===== config.mk =====
export PLATFORM = ihp-sg13g2
export DESIGN_NAME = fetch_ctrl_flat
export DESIGN_NICKNAME = d
export VERILOG_FILES = /design/src/rtl/fetch_ctrl_if.sv /design/src/rtl/fetch_ctrl.sv /design/src/flat_wrapper.sv
export SDC_FILE = /design/constraint.sdc
export NUM_CORES = 1
export LEC_CHECK = 0
export BUFFER_PORTS_ARGS = -buffer_cell sg13g2_buf_4
export CORE_MARGIN = 22
export CORE_UTILIZATION = 35
export DETAILED_ROUTE_END_ITERATION = 12
export HOLD_SLACK_MARGIN = 0.1
export MAX_ROUTING_LAYER = Metal4
export PLACE_DENSITY = 0.64
export SYNTH_ARGS = -nofsm -noshare
export SYNTH_HDL_FRONTEND = slang
export SYNTH_SLANG_ARGS = --single-unit

===== constraint.sdc =====
create_clock -name clk -period 3.5 [get_ports clk]
set_input_delay 0.525 -clock clk [delete_from_list [all_inputs] [get_ports clk]]
set_output_delay 0.525 -clock clk [all_outputs]
set_load 0.02 [all_outputs]

===== src/rtl/fetch_ctrl_if.sv =====
`default_nettype none
// ============================================================================
// Module   : fetch_ctrl_if
// Brief    : Fetch-controller bundle: hazard/redirect/imem inputs, PC and
//            pipeline-register controls out.
// Revision : 1.0 - initial release
// ============================================================================
interface fetch_ctrl_if #(
    parameter int WIDTH = 32,
    parameter int CNTW  = 16
);
    logic             imem_ready;
    logic             stall_dec;
    logic             br_taken;
    logic [WIDTH-1:0] br_target;
    logic             imem_req;
    logic             pc_en;
    logic             pc_sel;
    logic [WIDTH-1:0] branch_address;
    logic             ifid_en;
    logic             ifid_flush;
    logic             idex_flush;
    logic             fetch_err;
    logic [CNTW-1:0]  bubble_cnt;

    modport master (
        input  imem_ready, stall_dec, br_taken, br_target,
        output imem_req, pc_en, pc_sel, branch_address,
               ifid_en, ifid_flush, idex_flush, fetch_err, bubble_cnt
    );

    modport slave (
        output imem_ready, stall_dec, br_taken, br_target,
        input  imem_req, pc_en, pc_sel, branch_address,
               ifid_en, ifid_flush, idex_flush, fetch_err, bubble_cnt
    );
endinterface
`default_nettype wire


===== src/rtl/fetch_ctrl.sv =====
`default_nettype none
// ============================================================================
// Module   : fetch_ctrl
// Brief    : Fetch sequencing FSM arbitrating branch redirect, load-use stall
//            and imem wait states; wait timeout and bubble counter.
// Revision : 1.0 - initial release
// ============================================================================
module fetch_ctrl #(
    parameter int WIDTH    = 32,
    parameter int BOOT_CYC = 2,
    parameter int WAIT_MAX = 15,
    parameter int CNTW     = 16
) (
    input  wire logic        clk,
    input  wire logic        rst_n,
    fetch_ctrl_if.master     bus
);
    localparam int BCW = (BOOT_CYC > 1) ? $clog2(BOOT_CYC) : 1;
    localparam int WCW = $clog2(WAIT_MAX + 1);

    localparam logic [BCW-1:0]  c_BOOT_LAST = BCW'(BOOT_CYC - 1);
    localparam logic [WCW-1:0]  c_WAIT_MAX  = WCW'(WAIT_MAX);
    localparam logic [CNTW-1:0] c_BUB_MAX   = '1;

    localparam logic [2:0] c_ST_BOOT  = 3'd0;
    localparam logic [2:0] c_ST_FETCH = 3'd1;
    localparam logic [2:0] c_ST_WAIT  = 3'd2;
    localparam logic [2:0] c_ST_REDIR = 3'd3;
    localparam logic [2:0] c_ST_HALT  = 3'd4;

    logic [2:0]       state_q, state_d;
    logic [BCW-1:0]   boot_cnt_q, boot_cnt_d;
    logic [WCW-1:0]   wait_cnt_q, wait_cnt_d;
    logic [WIDTH-1:0] baddr_q, baddr_d;
    logic             err_q, err_d;
    logic [CNTW-1:0]  bub_q, bub_d;
    logic [WCW-1:0]   w_wait_inc;

    logic w_req, w_pc_en, w_pc_sel, w_ifid_en, w_ifid_flush, w_idex_flush;

    always_ff @(posedge clk or negedge rst_n) begin
        if (!rst_n) begin
            state_q    <= c_ST_BOOT;
            boot_cnt_q <= '0;
            wait_cnt_q <= '0;
            baddr_q    <= '0;
            err_q      <= 1'b0;
            bub_q      <= '0;
        end else begin
            state_q    <= state_d;
            boot_cnt_q <= boot_cnt_d;
            wait_cnt_q <= wait_cnt_d;
            baddr_q    <= baddr_d;
            err_q      <= err_d;
            bub_q      <= bub_d;
        end
    end

    always_comb begin
        state_d    = state_q;
        boot_cnt_d = boot_cnt_q;
        wait_cnt_d = wait_cnt_q;
        baddr_d    = baddr_q;
        w_wait_inc = wait_cnt_q + 1'b1;
        case (state_q)
            c_ST_BOOT: begin
                if (boot_cnt_q == c_BOOT_LAST) state_d = c_ST_FETCH;
                else                           boot_cnt_d = boot_cnt_q + 1'b1;
            end
            c_ST_FETCH, c_ST_WAIT: begin
                if (bus.br_taken) begin
                    baddr_d = bus.br_target;
                    state_d = c_ST_REDIR;
                end else if (bus.stall_dec) begin
                    // Stall holds the timeout count unless memory answered.
                    if (bus.imem_ready) wait_cnt_d = '0;
                end else if (bus.imem_ready) begin
                    wait_cnt_d = '0;
                    state_d    = c_ST_FETCH;
                end else begin
                    wait_cnt_d = w_wait_inc;
                    state_d    = (w_wait_inc == c_WAIT_MAX) ? c_ST_HALT : c_ST_WAIT;
                end
            end
            c_ST_REDIR: begin
                wait_cnt_d = '0;
                if (bus.br_taken) begin
                    baddr_d = bus.br_target;
                    state_d = c_ST_REDIR;
                end else begin
                    state_d = c_ST_FETCH;
                end
            end
            c_ST_HALT: state_d = c_ST_HALT;
            default:   state_d = c_ST_BOOT;
        endcase
        err_d = err_q | (state_d == c_ST_HALT);
        bub_d = (w_ifid_flush && (bub_q != c_BUB_MAX)) ? bub_q + 1'b1 : bub_q;
    end

    always_comb begin
        w_req        = 1'b0;
        w_pc_en      = 1'b0;
        w_pc_sel     = 1'b0;
        w_ifid_en    = 1'b0;
        w_ifid_flush = 1'b0;
        w_idex_flush = 1'b0;
        case (state_q)
            c_ST_BOOT: w_ifid_flush = 1'b1;
            c_ST_FETCH, c_ST_WAIT: begin
                if (bus.br_taken) begin
                    w_ifid_flush = 1'b1;
                    w_idex_flush = 1'b1;
                end else if (bus.stall_dec) begin
                    w_req = 1'b1;
                end else if (bus.imem_ready) begin
                    w_req     = 1'b1;
                    w_pc_en   = 1'b1;
                    w_ifid_en = 1'b1;
                end else begin
                    w_req        = 1'b1;
                    w_ifid_en    = 1'b1;
                    w_ifid_flush = 1'b1;
                end
            end
            c_ST_REDIR: begin
                w_pc_sel     = 1'b1;
                w_pc_en      = 1'b1;
                w_ifid_en    = 1'b1;
                w_ifid_flush = 1'b1;
                w_idex_flush = bus.br_taken;
            end
            c_ST_HALT: w_ifid_flush = 1'b1;
            default:   w_ifid_flush = 1'b0;
        endcase
        // Controls read as zero while reset is held, not just after the edge.
        if (!rst_n) begin
            w_req        = 1'b0;
            w_pc_en      = 1'b0;
            w_pc_sel     = 1'b0;
            w_ifid_en    = 1'b0;
            w_ifid_flush = 1'b0;
            w_idex_flush = 1'b0;
        end
    end

    assign bus.imem_req       = w_req;
    assign bus.pc_en          = w_pc_en;
    assign bus.pc_sel         = w_pc_sel;
    assign bus.ifid_en        = w_ifid_en;
    assign bus.ifid_flush     = w_ifid_flush;
    assign bus.idex_flush     = w_idex_flush;
    assign bus.branch_address = baddr_q;
    assign bus.fetch_err      = err_q;
    assign bus.bubble_cnt     = bub_q;
endmodule
`default_nettype wire


===== src/flat_wrapper.sv =====
// flat-port wrapper written by rule: the top's interface ports become plain ports
module fetch_ctrl_flat 
#(
    parameter int WIDTH    = 32,
    parameter int BOOT_CYC = 2,
    parameter int WAIT_MAX = 15,
    parameter int CNTW     = 16
)
  (clk, rst_n, bus_imem_ready, bus_stall_dec, bus_br_taken, bus_br_target, bus_imem_req, bus_pc_en, bus_pc_sel, bus_branch_address, bus_ifid_en, bus_ifid_flush, bus_idex_flush, bus_fetch_err, bus_bubble_cnt);
  fetch_ctrl_if #(.WIDTH(WIDTH), .CNTW(CNTW)) bus_i ();
  input  wire logic clk;
  input  wire logic rst_n;
  input wire logic [$bits(bus_i.imem_ready)-1:0] bus_imem_ready;
  input wire logic [$bits(bus_i.stall_dec)-1:0] bus_stall_dec;
  input wire logic [$bits(bus_i.br_taken)-1:0] bus_br_taken;
  input wire logic [$bits(bus_i.br_target)-1:0] bus_br_target;
  output wire logic [$bits(bus_i.imem_req)-1:0] bus_imem_req;
  output wire logic [$bits(bus_i.pc_en)-1:0] bus_pc_en;
  output wire logic [$bits(bus_i.pc_sel)-1:0] bus_pc_sel;
  output wire logic [$bits(bus_i.branch_address)-1:0] bus_branch_address;
  output wire logic [$bits(bus_i.ifid_en)-1:0] bus_ifid_en;
  output wire logic [$bits(bus_i.ifid_flush)-1:0] bus_ifid_flush;
  output wire logic [$bits(bus_i.idex_flush)-1:0] bus_idex_flush;
  output wire logic [$bits(bus_i.fetch_err)-1:0] bus_fetch_err;
  output wire logic [$bits(bus_i.bubble_cnt)-1:0] bus_bubble_cnt;
  assign bus_i.imem_ready = bus_imem_ready;
  assign bus_i.stall_dec = bus_stall_dec;
  assign bus_i.br_taken = bus_br_taken;
  assign bus_i.br_target = bus_br_target;
  assign bus_imem_req = bus_i.imem_req;
  assign bus_pc_en = bus_i.pc_en;
  assign bus_pc_sel = bus_i.pc_sel;
  assign bus_branch_address = bus_i.branch_address;
  assign bus_ifid_en = bus_i.ifid_en;
  assign bus_ifid_flush = bus_i.ifid_flush;
  assign bus_idex_flush = bus_i.idex_flush;
  assign bus_fetch_err = bus_i.fetch_err;
  assign bus_bubble_cnt = bus_i.bubble_cnt;
  fetch_ctrl #(.WIDTH(WIDTH), .BOOT_CYC(BOOT_CYC), .WAIT_MAX(WAIT_MAX), .CNTW(CNTW)) u_core (.clk(clk), .rst_n(rst_n), .bus(bus_i));
endmodule

Yosys cells after proc, flatten, opt, wreduce, memory -nomap -nowiden
Cells that the tools add are included.
{"block": "classes", "n_bitwise": 1, "n_addsub": 3, "n_eq_ne": 9, "n_reduce_logical": 8, "mux": 35}
{"op": "2-to-1 mux 1 bit", "n": 19}
{"op": "adder 16 x 1 -> 16 bit (second input constant)", "n": 1}
{"op": "2-to-1 mux 4 bit", "n": 4}
{"op": "!= test 16 bit (second input constant)", "n": 1}
{"op": "2-to-1 mux 3 bit", "n": 5}
{"op": "case mux 3 bit (4 select lines)", "n": 1}
{"op": "case mux 1 bit (2 select lines)", "n": 4}
{"op": "case mux 4 bit (2 select lines)", "n": 1}
{"op": "equality test 3 x 2 -> 1 bit (second input constant)", "n": 2}
{"op": "equality test 3 bit (second input constant)", "n": 2}
{"op": "OR reduction 3 bit", "n": 2}
{"op": "adder 4 x 1 -> 4 bit (second input constant)", "n": 1}
{"op": "equality test 4 bit (second input constant)", "n": 1}
{"op": "equality test 3 x 1 -> 1 bit (second input constant)", "n": 1}
{"op": "logical NOT 3 bit", "n": 1}
{"op": "!= test 3 bit (second input constant)", "n": 1}
{"op": "AND reduction 3 bit", "n": 1}
{"op": "2-to-1 mux 2 bit", "n": 1}
{"op": "!= test 2 bit (second input constant)", "n": 1}
{"op": "AND reduction 2 bit", "n": 1}
{"op": "nonzero test 2 bit", "n": 1}
{"op": "OR reduction 2 bit", "n": 1}
{"op": "adder 1 bit (second input constant)", "n": 1}
{"op": "logical AND 1 bit", "n": 1}
{"op": "OR 1 bit", "n": 1}
{"block": "totals", "in_bits": 37, "elab_cells": 62, "out_inout_bits": 55, "register_bits": 57}

Depth between registers and ports, before layout
Gate-level depths: netlist of run 1.
{"block": "depth", "ltp_word": 9, "ltp_mapped": 6, "ltp_nobuf": 5}

Worst setup path after synthesis of run 1
Ideal clock, no wire load.
{"block": "synth_timing", "path_type": "in2out", "startpoint": "input port rst_n", "endpoint": "output port bus_pc_en", "n_path_buf": 0, "arrival_ps": 1264, "required_time_ps": 2975, "path_slack_ps": 1711, "path_stages": 4, "path_cell_list": "inv_1 > nor4_1 > nor2b_1 > a21o_1"}
{"block": "synth_between", "elab_chain_cells": 1}
{"element": "start: declaration", "line": "flat_wrapper.sv:12", "text": "input wire logic rst_n;"}
{"element": "2-to-1 mux 1 bit", "line": "fetch_ctrl.sv:137", "text": "if (!rst_n) begin"}
{"element": "end: declaration", "line": "flat_wrapper.sv:18", "text": "output wire logic [$bits(bus_i.pc_en)-1:0] bus_pc_en;"}
Every way passes these cells.

Worst setup path in the final report of run 1
Same ends and word-level chain as after synthesis.

==> reports/summary.txt, run 1 <==
status = complete, but fails checks
failing checks = fanout limit
Final Max Tran Viols = 0
final hold violation count = 0
nets = 361
initial DRC count = 75
Row Count = 29
Crit path required time = 2.97 ns
register area = 2790 sq um
n_taps = 0
proportion of netlist area held by the largest area contributor = 0.613
Max Freq = 514 MHz
largest net degree at the start of global routing = 17
fin area = 6360 sq um
drt wl/cell = 29.3 um
grt total ovfl = 0
Clk Latency, worst-skew pair = 0.33 ns
register area share after synthesis = 0.613
Clock power frac = 0.283
DR vias/cell = 5.67
TritonCTS Buffers = 17
first-pass GRT wire length = 14400 um
R2R Path End = u_core.bus.branch_address[21]
Metal2 WL = 4310 um
Switching Fraction = 0.206
First-pass DRT Iterations = 4
Leak = 436 nW
initial core utilization = 0.365
Hold Path End = u_core.boot_cnt_q
port bufs = 91
length of routed Metal4 wiring = 55 um
Detailed Place HPWL = 7750 um
root buf cell = buf_4
Synth cell types = 28
CTS max path bufs = 2
RSZ-0062 raised after global routing = no
max_cap viols = 0
Worst-Margin Slew = 0.369 ns
pwr dens = 301 nW/um^2
setup violators final = 0
Psw = 0.395 mW
combinational fraction of design power = 0.165
io pins = 92
multi-input logic area = 1670 sq um
Tcrit/Tclk final = 0.556
Synth Instances = 204
clk sinks = 57
Total GRT Usage = 0.0746
Max IR drop VDD = 2860 uV
diodes inserted = 0
Mapped Area = 4550 sq um
Hold Buf Count CTS = 0
Area growth syn-to-layout = 39.7%
Total Routed Length = 9640 um
detailed-route via count = 1865
top cells by area, synth = dfrbpq_1 61%, mux2_1 14%, xnor2_1 2.5%
R2R cell count = 5
die width = 158 um
slew margin rel. = 0.853
Tmin final = 1.95 ns
Hold Path Cell Cnt = 1
Post-DP Area = 5930 sq um
flops & latches, synth = 57
postcts setup bufs = 0
Internal = 1.52 mW
Worst EP arrival = 1.42 ns
reg2reg start = u_core.state_q[0]
area leader, netlist = dfrbpq_1
Critical Path End Type = output port
Hold Startpoint = u_core.boot_cnt_q
Post-Route Setup TNS = 0 ns
CP Max Fanout = 7
Setup CP Type = input port to output port
vias in the first global route = 2117
core area = 12500 sq um
worst hold margin = 0.286 ns
share of layout cells above drive strength 1 = 0.340
placer congestion estimate = 0.685
Synth warnings = 1
CTS tree = done
H-tree depth = 4
critical path startpoint category = input port
Die Y = 158 um
sequential share of power = 0.552
die area = 25000 sq um
clock skew = 0.00268 ns
R2R setup slack = 2.02 ns
worst hold path type = flip-flop to flip-flop
post-route ant nets = 0
pins over their fanout limit = 1
syn avg cell area = 22.3 sq um
CTS resizes = 0
Synth Net Count = 241
# DRC = 0
DR WL Metal3 = 5280 um
fillers = 668
DR top layer = Metal4
initial antenna violation count = 0
clock slew at reported path FFs = 0.03 ns
## per-stage QoR
step                utilization  total power, mW  setup WS (ns)  std cells
floorplan                     -             1.19           1.71        204
global placement          0.476             1.38           1.59        305
detailed placement        0.476             1.39           1.56        305
CTS                       0.510             1.93           1.55        329
global route              0.510             1.99           1.48        329
finish                    0.510             1.91           1.55        329
## power by group through the flow
stage                     Sequential (mW)  Clock [mW]  Combinational [mW]
after floorplan                      1.10           0              0.0958
after global placement               1.07           0               0.319
after detailed placement             1.07           0               0.322
after CTS                            1.06       0.552               0.324
after global routing                 1.07       0.580               0.340
final                                1.06       0.541               0.316
## worst max-delay path, cell delays in order
cell and delay (ns):
buf_4 0.09, buf_1 0.15, inv_1 0.07, nor4_1 0.20, nor2b_1 0.17, a21o_1 0.12
buf_4 0.10
## worst max path at each step
stage,startpoint,to,slack (ns)
2_1_floorplan,rst_n,bus_pc_en,1.71
3_3_place_gp,rst_n,bus_pc_en,1.59
3_5_place_dp,rst_n,bus_pc_en,1.56
4_1_cts,rst_n,bus_pc_en,1.55
5_1_grt,rst_n,bus_pc_en,1.48
6_report,rst_n,bus_pc_en,1.55
## cell usage in the layout, fill, tap and decap left out
master	instances
nor2_2	1
nor3_2	1
nand2_1	8
nor4_1	3
and3_1	2
o21ai_1	11
nand4_1	5
and4_1	4
inv_1	15
xor2_1	2
dfrbpq_1	57
nor2_1	5
a21o_1	4
and2_1	4
a21oi_1	8
buf_8	16
and4_2	1
mux2_1	35
nand2b_1	3
buf_1	14
or3_1	2
nor3_1	7
nor4_2	1
nand3_1	6
nor2b_1	9
or2_1	4
buf_4	92
a221oi_1	1
xnor2_1	8
## routing by layer
layer	track usage	vias up
Metal5	-	-
Metal4	0	0
Metal3	0.101	12
Metal2	0.114	838
Metal1	-	1015
## area by class of cell
type | instances | area share
flip-flops and latches | 57 | 0.439
multi-input cells | 135 | 0.263
inverters | 8 | 0.00685
clock inverters | 7 | 0.00599
repair buffers | 105 | 0.224
clock buffers | 17 | 0.0616
## state kept, by name, indices dropped and copies added, names as in the netlist
name	cells
u_core.bus.bubble_cnt	16
u_core.bus.fetch_err	1
u_core.wait_cnt_q	4
u_core.bus.branch_address	32
u_core.boot_cnt_q	1
u_core.state_q	3
## synth_stat cells
master / number
a21o_1: 4
nand2_1: 8
nor4_1: 3
mux2_1: 35
or3_1: 2
nand4_1: 5
and4_2: 1
dfrbpq_1: 57
and2_1: 4
nor2_1: 5
nor3_2: 1
xor2_1: 2
or2_1: 4
nor2b_1: 9
nor4_2: 1
a221oi_1: 1
nand3_1: 6
buf_8: 1
nand2b_1: 3
o21ai_1: 11
and3_1: 2
and4_1: 4
nor3_1: 7
a21oi_1: 8
buf_1: 3
nor2_2: 1
inv_1: 8
xnor2_1: 8
## cell families (layout without fill, tap and decap cells)
kind of cell,after synthesis,in the layout,share of synthesized area
muxes,35,35,0.139
xor gates and xnor gates,10,10,0.0319
DFF,57,57,0.613
AOI/OAI and AO/OA,24,24,0.0522
buffers and inverters,12,137,0.0195
and+or+nand+nor,66,66,0.144
(Power assumes the default switching activity.)
==> run 2: changes to the inputs <==
--- a/config.mk
+++ b/config.mk
@@ -5,13 +5,14 @@
 export SDC_FILE = /design/constraint.sdc
 export NUM_CORES = 1
 export LEC_CHECK = 0
+export ABC_AREA = 1
 export BUFFER_PORTS_ARGS = -buffer_cell sg13g2_buf_4
 export CORE_MARGIN = 22
 export CORE_UTILIZATION = 35
 export DETAILED_ROUTE_END_ITERATION = 12
 export HOLD_SLACK_MARGIN = 0.1
 export MAX_ROUTING_LAYER = Metal4
-export PLACE_DENSITY = 0.64
+export PLACE_DENSITY = 0.66
 export SYNTH_ARGS = -nofsm -noshare
 export SYNTH_HDL_FRONTEND = slang
 export SYNTH_SLANG_ARGS = --single-unit
==> constraint.sdc (replaced) <==
create_clock -name clk -period 1.79 [get_ports clk]
set_input_delay 0.2685 -clock clk [delete_from_list [all_inputs] [get_ports clk]]
set_output_delay 0.2685 -clock clk [all_outputs]
set_load 0.02 [all_outputs]
==> reports/summary.txt, run 2 <==
clk sinks = 57
max_cap viols = 0
root buf cell = buf_4
First-pass DRT Iterations = 4
Total Routed Length = 10300 um
failing checks = fanout limit
Internal = 2.87 mW
port bufs = 91
slew margin rel. = 0.907
top cells by area, synth = dfrbpq_1 59%, mux2_1 12%, nand2_1 4.7%
Setup CP Type = flip-flop to flip-flop
Hold Path End = u_core.bus.branch_address[5]
placer congestion estimate = 0.714
Tmin final = 1.64 ns
largest net degree at the start of global routing = 17
critical path startpoint category = flip-flop
reg2reg start = u_core.bus.bubble_cnt[0]
worst hold path type = input port to flip-flop
vias in the first global route = 2355
multi-input logic area = 1750 sq um
initial core utilization = 0.360
Synth Net Count = 283
ys flop type = dfrbpq_1
initial DRC count = 124
die width = 160 um
Clk Latency, worst-skew pair = 0.33 ns
Clock power frac = 0.298
pwr dens = 515 nW/um^2
share of layout cells above drive strength 1 = 0.319
Leak = 444 nW
diodes inserted = 0
H-tree depth = 4
register area share after synthesis = 0.589
pins over their fanout limit = 1
max reg flops = 32
Critical Path End Type = flip-flop
Worst-Margin Slew = 0.232 ns
sequential share of power = 0.543
non-filler instance count after layout = 404
Total GRT Usage = 0.0776
Hold Startpoint = bus_br_target[5]
most frequent cells in the layout = 93 x buf_4, 57 x dfrbpq_1, 32 x mux2_1
Max IR drop VDD = 6430 uV
Final Max Tran Viols = 0
Row Count = 30
area leader, netlist = dfrbpq_1
final hold violation count = 0
Max Freq = 611 MHz
CP Max Fanout = 8
n_taps = 0
end-of-flow core utilization = 0.530
Post-Route Setup TNS = 0 ns
fillers = 739
Worst EP arrival = 1.85 ns
clock skew = 0.00606 ns
Psw = 0.727 mW
Synth warnings = 1
R2R cell count = 11
register area = 2790 sq um
CTS tree = done
die area = 25700 sq um
initial antenna violation count = 0
dpl cells = 353
Die Y = 160 um
DR vias/cell = 5.29
syn avg cell area = 19.3 sq um
Synth cell types = 22
Switching Fraction = 0.202
status = complete, but fails checks
grt total ovfl = 0
Synth Instances = 246
TritonCTS Buffers = 17
core area = 13200 sq um
setup violators final = 0
Detailed Place HPWL = 7850 um
# DRC = 0
clock slew at reported path FFs = 0.03 ns
drt wl/cell = 25.5 um
most frequent cell after synthesis = dfrbpq_1
Hold Path Cell Cnt = 2
Area growth syn-to-layout = 47.2%
nets = 436
Mapped Area = 4740 sq um
Tcrit/Tclk final = 0.914
first-pass GRT wire length = 15600 um
CTS max path bufs = 2
combinational fraction of design power = 0.159
R2R Path End = u_core.bus.bubble_cnt[9]
detailed-route via count = 2136
post-route ant nets = 0
flops & latches, synth = 57
commonest non-fill, non-tap cell in the layout = buf_4
proportion of netlist area held by the largest area contributor = 0.589
Crit path required time = 2.00 ns
io pins = 92
R2R setup slack = 0.15 ns
Power, Total = 3.59 mW
Synth top cells by count = 57 x dfrbpq_1, 32 x mux2_1, 31 x nand2_1, 23 x inv_1, 22 x nand3_1
==> run 2: cell count changes in the layout (fill, tap and decap cells not counted), sizes merged, moves of 4 or more <==
| cell | change |
|---|---|
| nor2b | -5 |
| nor4 | -4 |
| dlygate4sd3 | +21 |
| nor2 | +9 |
| nand2 | +35 |
| and4 | -5 |
| a21o | -4 |
| buf | +16 |
| nand3 | +16 |
| inv | +15 |
| and2 | -4 |
==> run 2: final cells by class <==
cell class / count / area share
Timing Repair Buffer: 142 / 0.271
Multi-Input combinational cell: 158 / 0.250
Clock buffer: 17 / 0.0561
Clock inverter: 7 / 0.00545
Sequential cell: 57 / 0.400
Inverter: 23 / 0.0179
==> run 2: timing repair <==
action | 4_1_cts | 5_1_grt
setup buffers | 0 | 6
hold buffers | 0 | 21
hold endpoints to repair | 0 | 21
gates resized for setup | 0 | 5
endpoints found under the setup margin | 0 | 10
==> run 2: per-layer routing <==
layer | routed length, um | global-route usage
Metal2 | 5460 | 0.131
Metal5 | 0 | -
Metal3 | 4740 | 0.0957
Metal4 | 82 | 0
==> run 2: worst max-delay path by stage <==
stage                                   startpoint                        to  cells after the start
final                     u_core.bus.bubble_cnt[0]  u_core.bus.bubble_cnt[9]                     11
after global routing      u_core.bus.bubble_cnt[0]  u_core.bus.bubble_cnt[9]                     11
after detailed placement  u_core.bus.bubble_cnt[0]  u_core.bus.bubble_cnt[9]                     11
after floorplan           u_core.bus.bubble_cnt[0]  u_core.bus.bubble_cnt[4]                     12
after global placement    u_core.bus.bubble_cnt[0]  u_core.bus.bubble_cnt[3]                     11
after CTS                 u_core.bus.bubble_cnt[0]  u_core.bus.bubble_cnt[9]                     11
==> run 2: per-stage QoR <==
step	hold WS [ns]	instance area (sq um)	setup slack, ns
detailed placement	0.298	6150	0.0758
floorplan	0.281	4740	0.0841
finish	0.127	6990	0.154
CTS	0.109	6580	0.0464
global route	0.101	6990	-0.00367
global placement	0.296	6150	0.144
==> run 2: cell families (layout without fill, tap and decap cells) <==
group                     count (synthesis)  in the layout  share of synthesized area
and+or+nand+nor                          99             99                      0.182
AOI/OAI and AO/OA                        19             19                     0.0379
DFF                                      57             57                      0.589
xor gates and xnor gates                  8              8                     0.0245
muxes                                    32             32                      0.122
buffers and inverters                    31            189                     0.0451
==> run 2: critical path, cell delays in order, from the launching register on <==
cell	delay [ns]
dfrbpq_1	0.23
nand2_2	0.10
nor3_2	0.10
nand4_1	0.15
nor3_2	0.10
nand3_1	0.15
nor3_2	0.16
nand3_1	0.13
buf_2	0.14
buf_2	0.13
nand3_1	0.05
nand2_1	0.05
==> run 2: power by group through the flow <==
stage | clock network (mW) | registers (mW) | logic [mW]
3_3_place_gp | 0 | 1.96 | 0.544
2_1_floorplan | 0 | 2.02 | 0.192
5_1_grt | 1.16 | 1.96 | 0.621
4_1_cts | 1.09 | 1.95 | 0.549
6_report | 1.07 | 1.95 | 0.572
3_5_place_dp | 0 | 1.97 | 0.547
==> run 3: changes to the inputs <==
--- a/config.mk
+++ b/config.mk
@@ -8,11 +8,11 @@
 export ABC_AREA = 1
 export BUFFER_PORTS_ARGS = -buffer_cell sg13g2_buf_4
 export CORE_MARGIN = 22
-export CORE_UTILIZATION = 35
+export CORE_UTILIZATION = 30
 export DETAILED_ROUTE_END_ITERATION = 12
 export HOLD_SLACK_MARGIN = 0.1
 export MAX_ROUTING_LAYER = Metal4
-export PLACE_DENSITY = 0.66
+export PLACE_DENSITY = 0.59
 export SYNTH_ARGS = -nofsm -noshare
 export SYNTH_HDL_FRONTEND = slang
 export SYNTH_SLANG_ARGS = --single-unit
==> reports/summary.txt, run 3 (synthesized netlist as in run 2, its figures left out) <==
Tcrit/Tclk final = 0.907
Clk Latency, worst-skew pair = 0.33 ns
CP peak stage delay = 0.21 ns
First-pass DRT Iterations = 4
Internal = 2.85 mW
initial DRC count = 65
clock slew at reported path FFs = 0.03 ns
Setup CP Type = flip-flop to output port
Final Max Tran Viols = 0
Row Count = 33
worst path buffer plus inverter count = 2
most frequent cells in the layout = 93 x buf_4, 57 x dfrbpq_1, 32 x mux2_1
commonest non-fill, non-tap cell in the layout = buf_4
Area growth syn-to-layout = 42.6%
worst hold path type = input port to flip-flop
Die Y = 170 um
CP Max Fanout = 7
Tmin final = 1.62 ns
clock skew = 0.00300 ns
setup violators final = 0
first-pass GRT wire length = 14900 um
length of routed Metal4 wiring = 56 um
post-route ant nets = 0
placer congestion estimate = 0.626
pwr dens = 527 nW/um^2
DR WL Metal3 = 4230 um
Clock power frac = 0.299
core area = 15600 sq um
crit-path cells = nand2_1 -> nor2_2 -> nor2_1 -> a21oi_2 -> buf_1 -> buf_4
Total Routed Length = 9970 um
Total GRT Usage = 0.0670
initial core utilization = 0.304
n_taps = 0
grt total ovfl = 0
H-tree depth = 4
sequential share of power = 0.546
DR vias/cell = 5.27
status = complete, but fails checks
io pins = 92
failing checks = fanout limit
vias in the first global route = 2206
root buf cell = buf_4
Max Freq = 616 MHz
Psw = 0.714 mW
nets = 421
Power, Total = 3.57 mW
clk sinks = 57
drt wl/cell = 25.6 um
Worst-Margin Slew = 0.229 ns
share of layout cells above drive strength 1 = 0.332
initial antenna violation count = 0
diodes inserted = 0
die width = 170 um
largest net degree at the start of global routing = 17
CTS tree = done
slew margin rel. = 0.909
port bufs = 91
critical path startpoint category = flip-flop
pins over their fanout limit = 1
Worst EP arrival = 1.36 ns
Leak = 606 nW
max_cap viols = 0
Metal2 WL = 5690 um
Critical Path End Type = output port
Post-Route Setup TNS = 0 ns
CTS max path bufs = 2
Detailed Place HPWL = 7900 um
detailed-route via count = 2050
Crit path required time = 1.52 ns
Switching Fraction = 0.200
delay-heaviest family, CP = simple AND/OR/NAND/NOR gates
# DRC = 0
CP max-delay cell = dfrbpq_1
RSZ-0062 raised after global routing = no
combinational fraction of design power = 0.155
Max IR drop VDD = 7830 uV
max reg flops = 32
R2R setup slack = 0.21 ns
final hold violation count = 0
TritonCTS Buffers = 17
die area = 28800 sq um
==> run 3: repair_timing <==
item	CTS	global route
gates resized for setup	0	5
endpoints found under the setup margin	0	10
hold buffers	0	9
endpoints found under the hold margin	0	9
setup buffers	0	2
==> run 3: worst paths after layout <==
check                                              start                            end  cells past startpoint
worst max register to register  u_core.bus.bubble_cnt[0]       u_core.bus.bubble_cnt[8]                     11
worst min-delay path                   bus_br_target[25]  u_core.bus.branch_address[25]                      2
worst min register to register         u_core.boot_cnt_q              u_core.boot_cnt_q                      1
min in group asynchronous                          rst_n              u_core.state_q[1]                      1
worst max-delay path                   u_core.state_q[1]                 bus_ifid_flush                      6
max in group asynchronous                          rst_n  u_core.bus.branch_address[13]                      4
==> run 3: stage by stage <==
step | instances | util | hold WS (ns) | worst slack, ns | area (sq um)
after global placement | 354 | 0.394 | 0.297 | 0.217 | 6160
after floorplan | 246 | - | 0.281 | 0.0841 | 4740
after CTS | 378 | 0.422 | 0.112 | 0.0952 | 6590
after global routing | 389 | 0.433 | 0.102 | 0.00569 | 6770
final | 389 | 0.433 | 0.131 | 0.166 | 6770
after detailed placement | 354 | 0.394 | 0.298 | 0.142 | 6160
==> run 3: layout make-up <==
| type | instances | area [sq um] |
|---|---|---|
| flip-flops and latches | 57 | 2790 |
| repair buffers | 127 | 1670 |
| clock buffers | 17 | 392 |
| clock inverters | 7 | 38.1 |
| fillers | 929 | 8860 |
| multi-input cells | 158 | 1750 |
| inverters | 23 | 125 |
==> run 3: power groups by stage <==
stage               clock (mW)  combinational, mW  sequential [mW]
global route              1.15              0.601             1.96
detailed placement           0              0.548             1.97
floorplan                    0              0.192             2.02
global placement             0              0.547             1.96
CTS                       1.10              0.552             1.95
finish                    1.06              0.553             1.95
==> run 3: routing by layer <==
metal / vias up / track usage / part of all wire
Metal3: 17 / 0.0764 / 0.42
Metal4: 0 / 0 / 0.0056
Metal1: 1138 / - / -
Metal2: 895 / 0.122 / 0.57
Metal5: - / - / 0
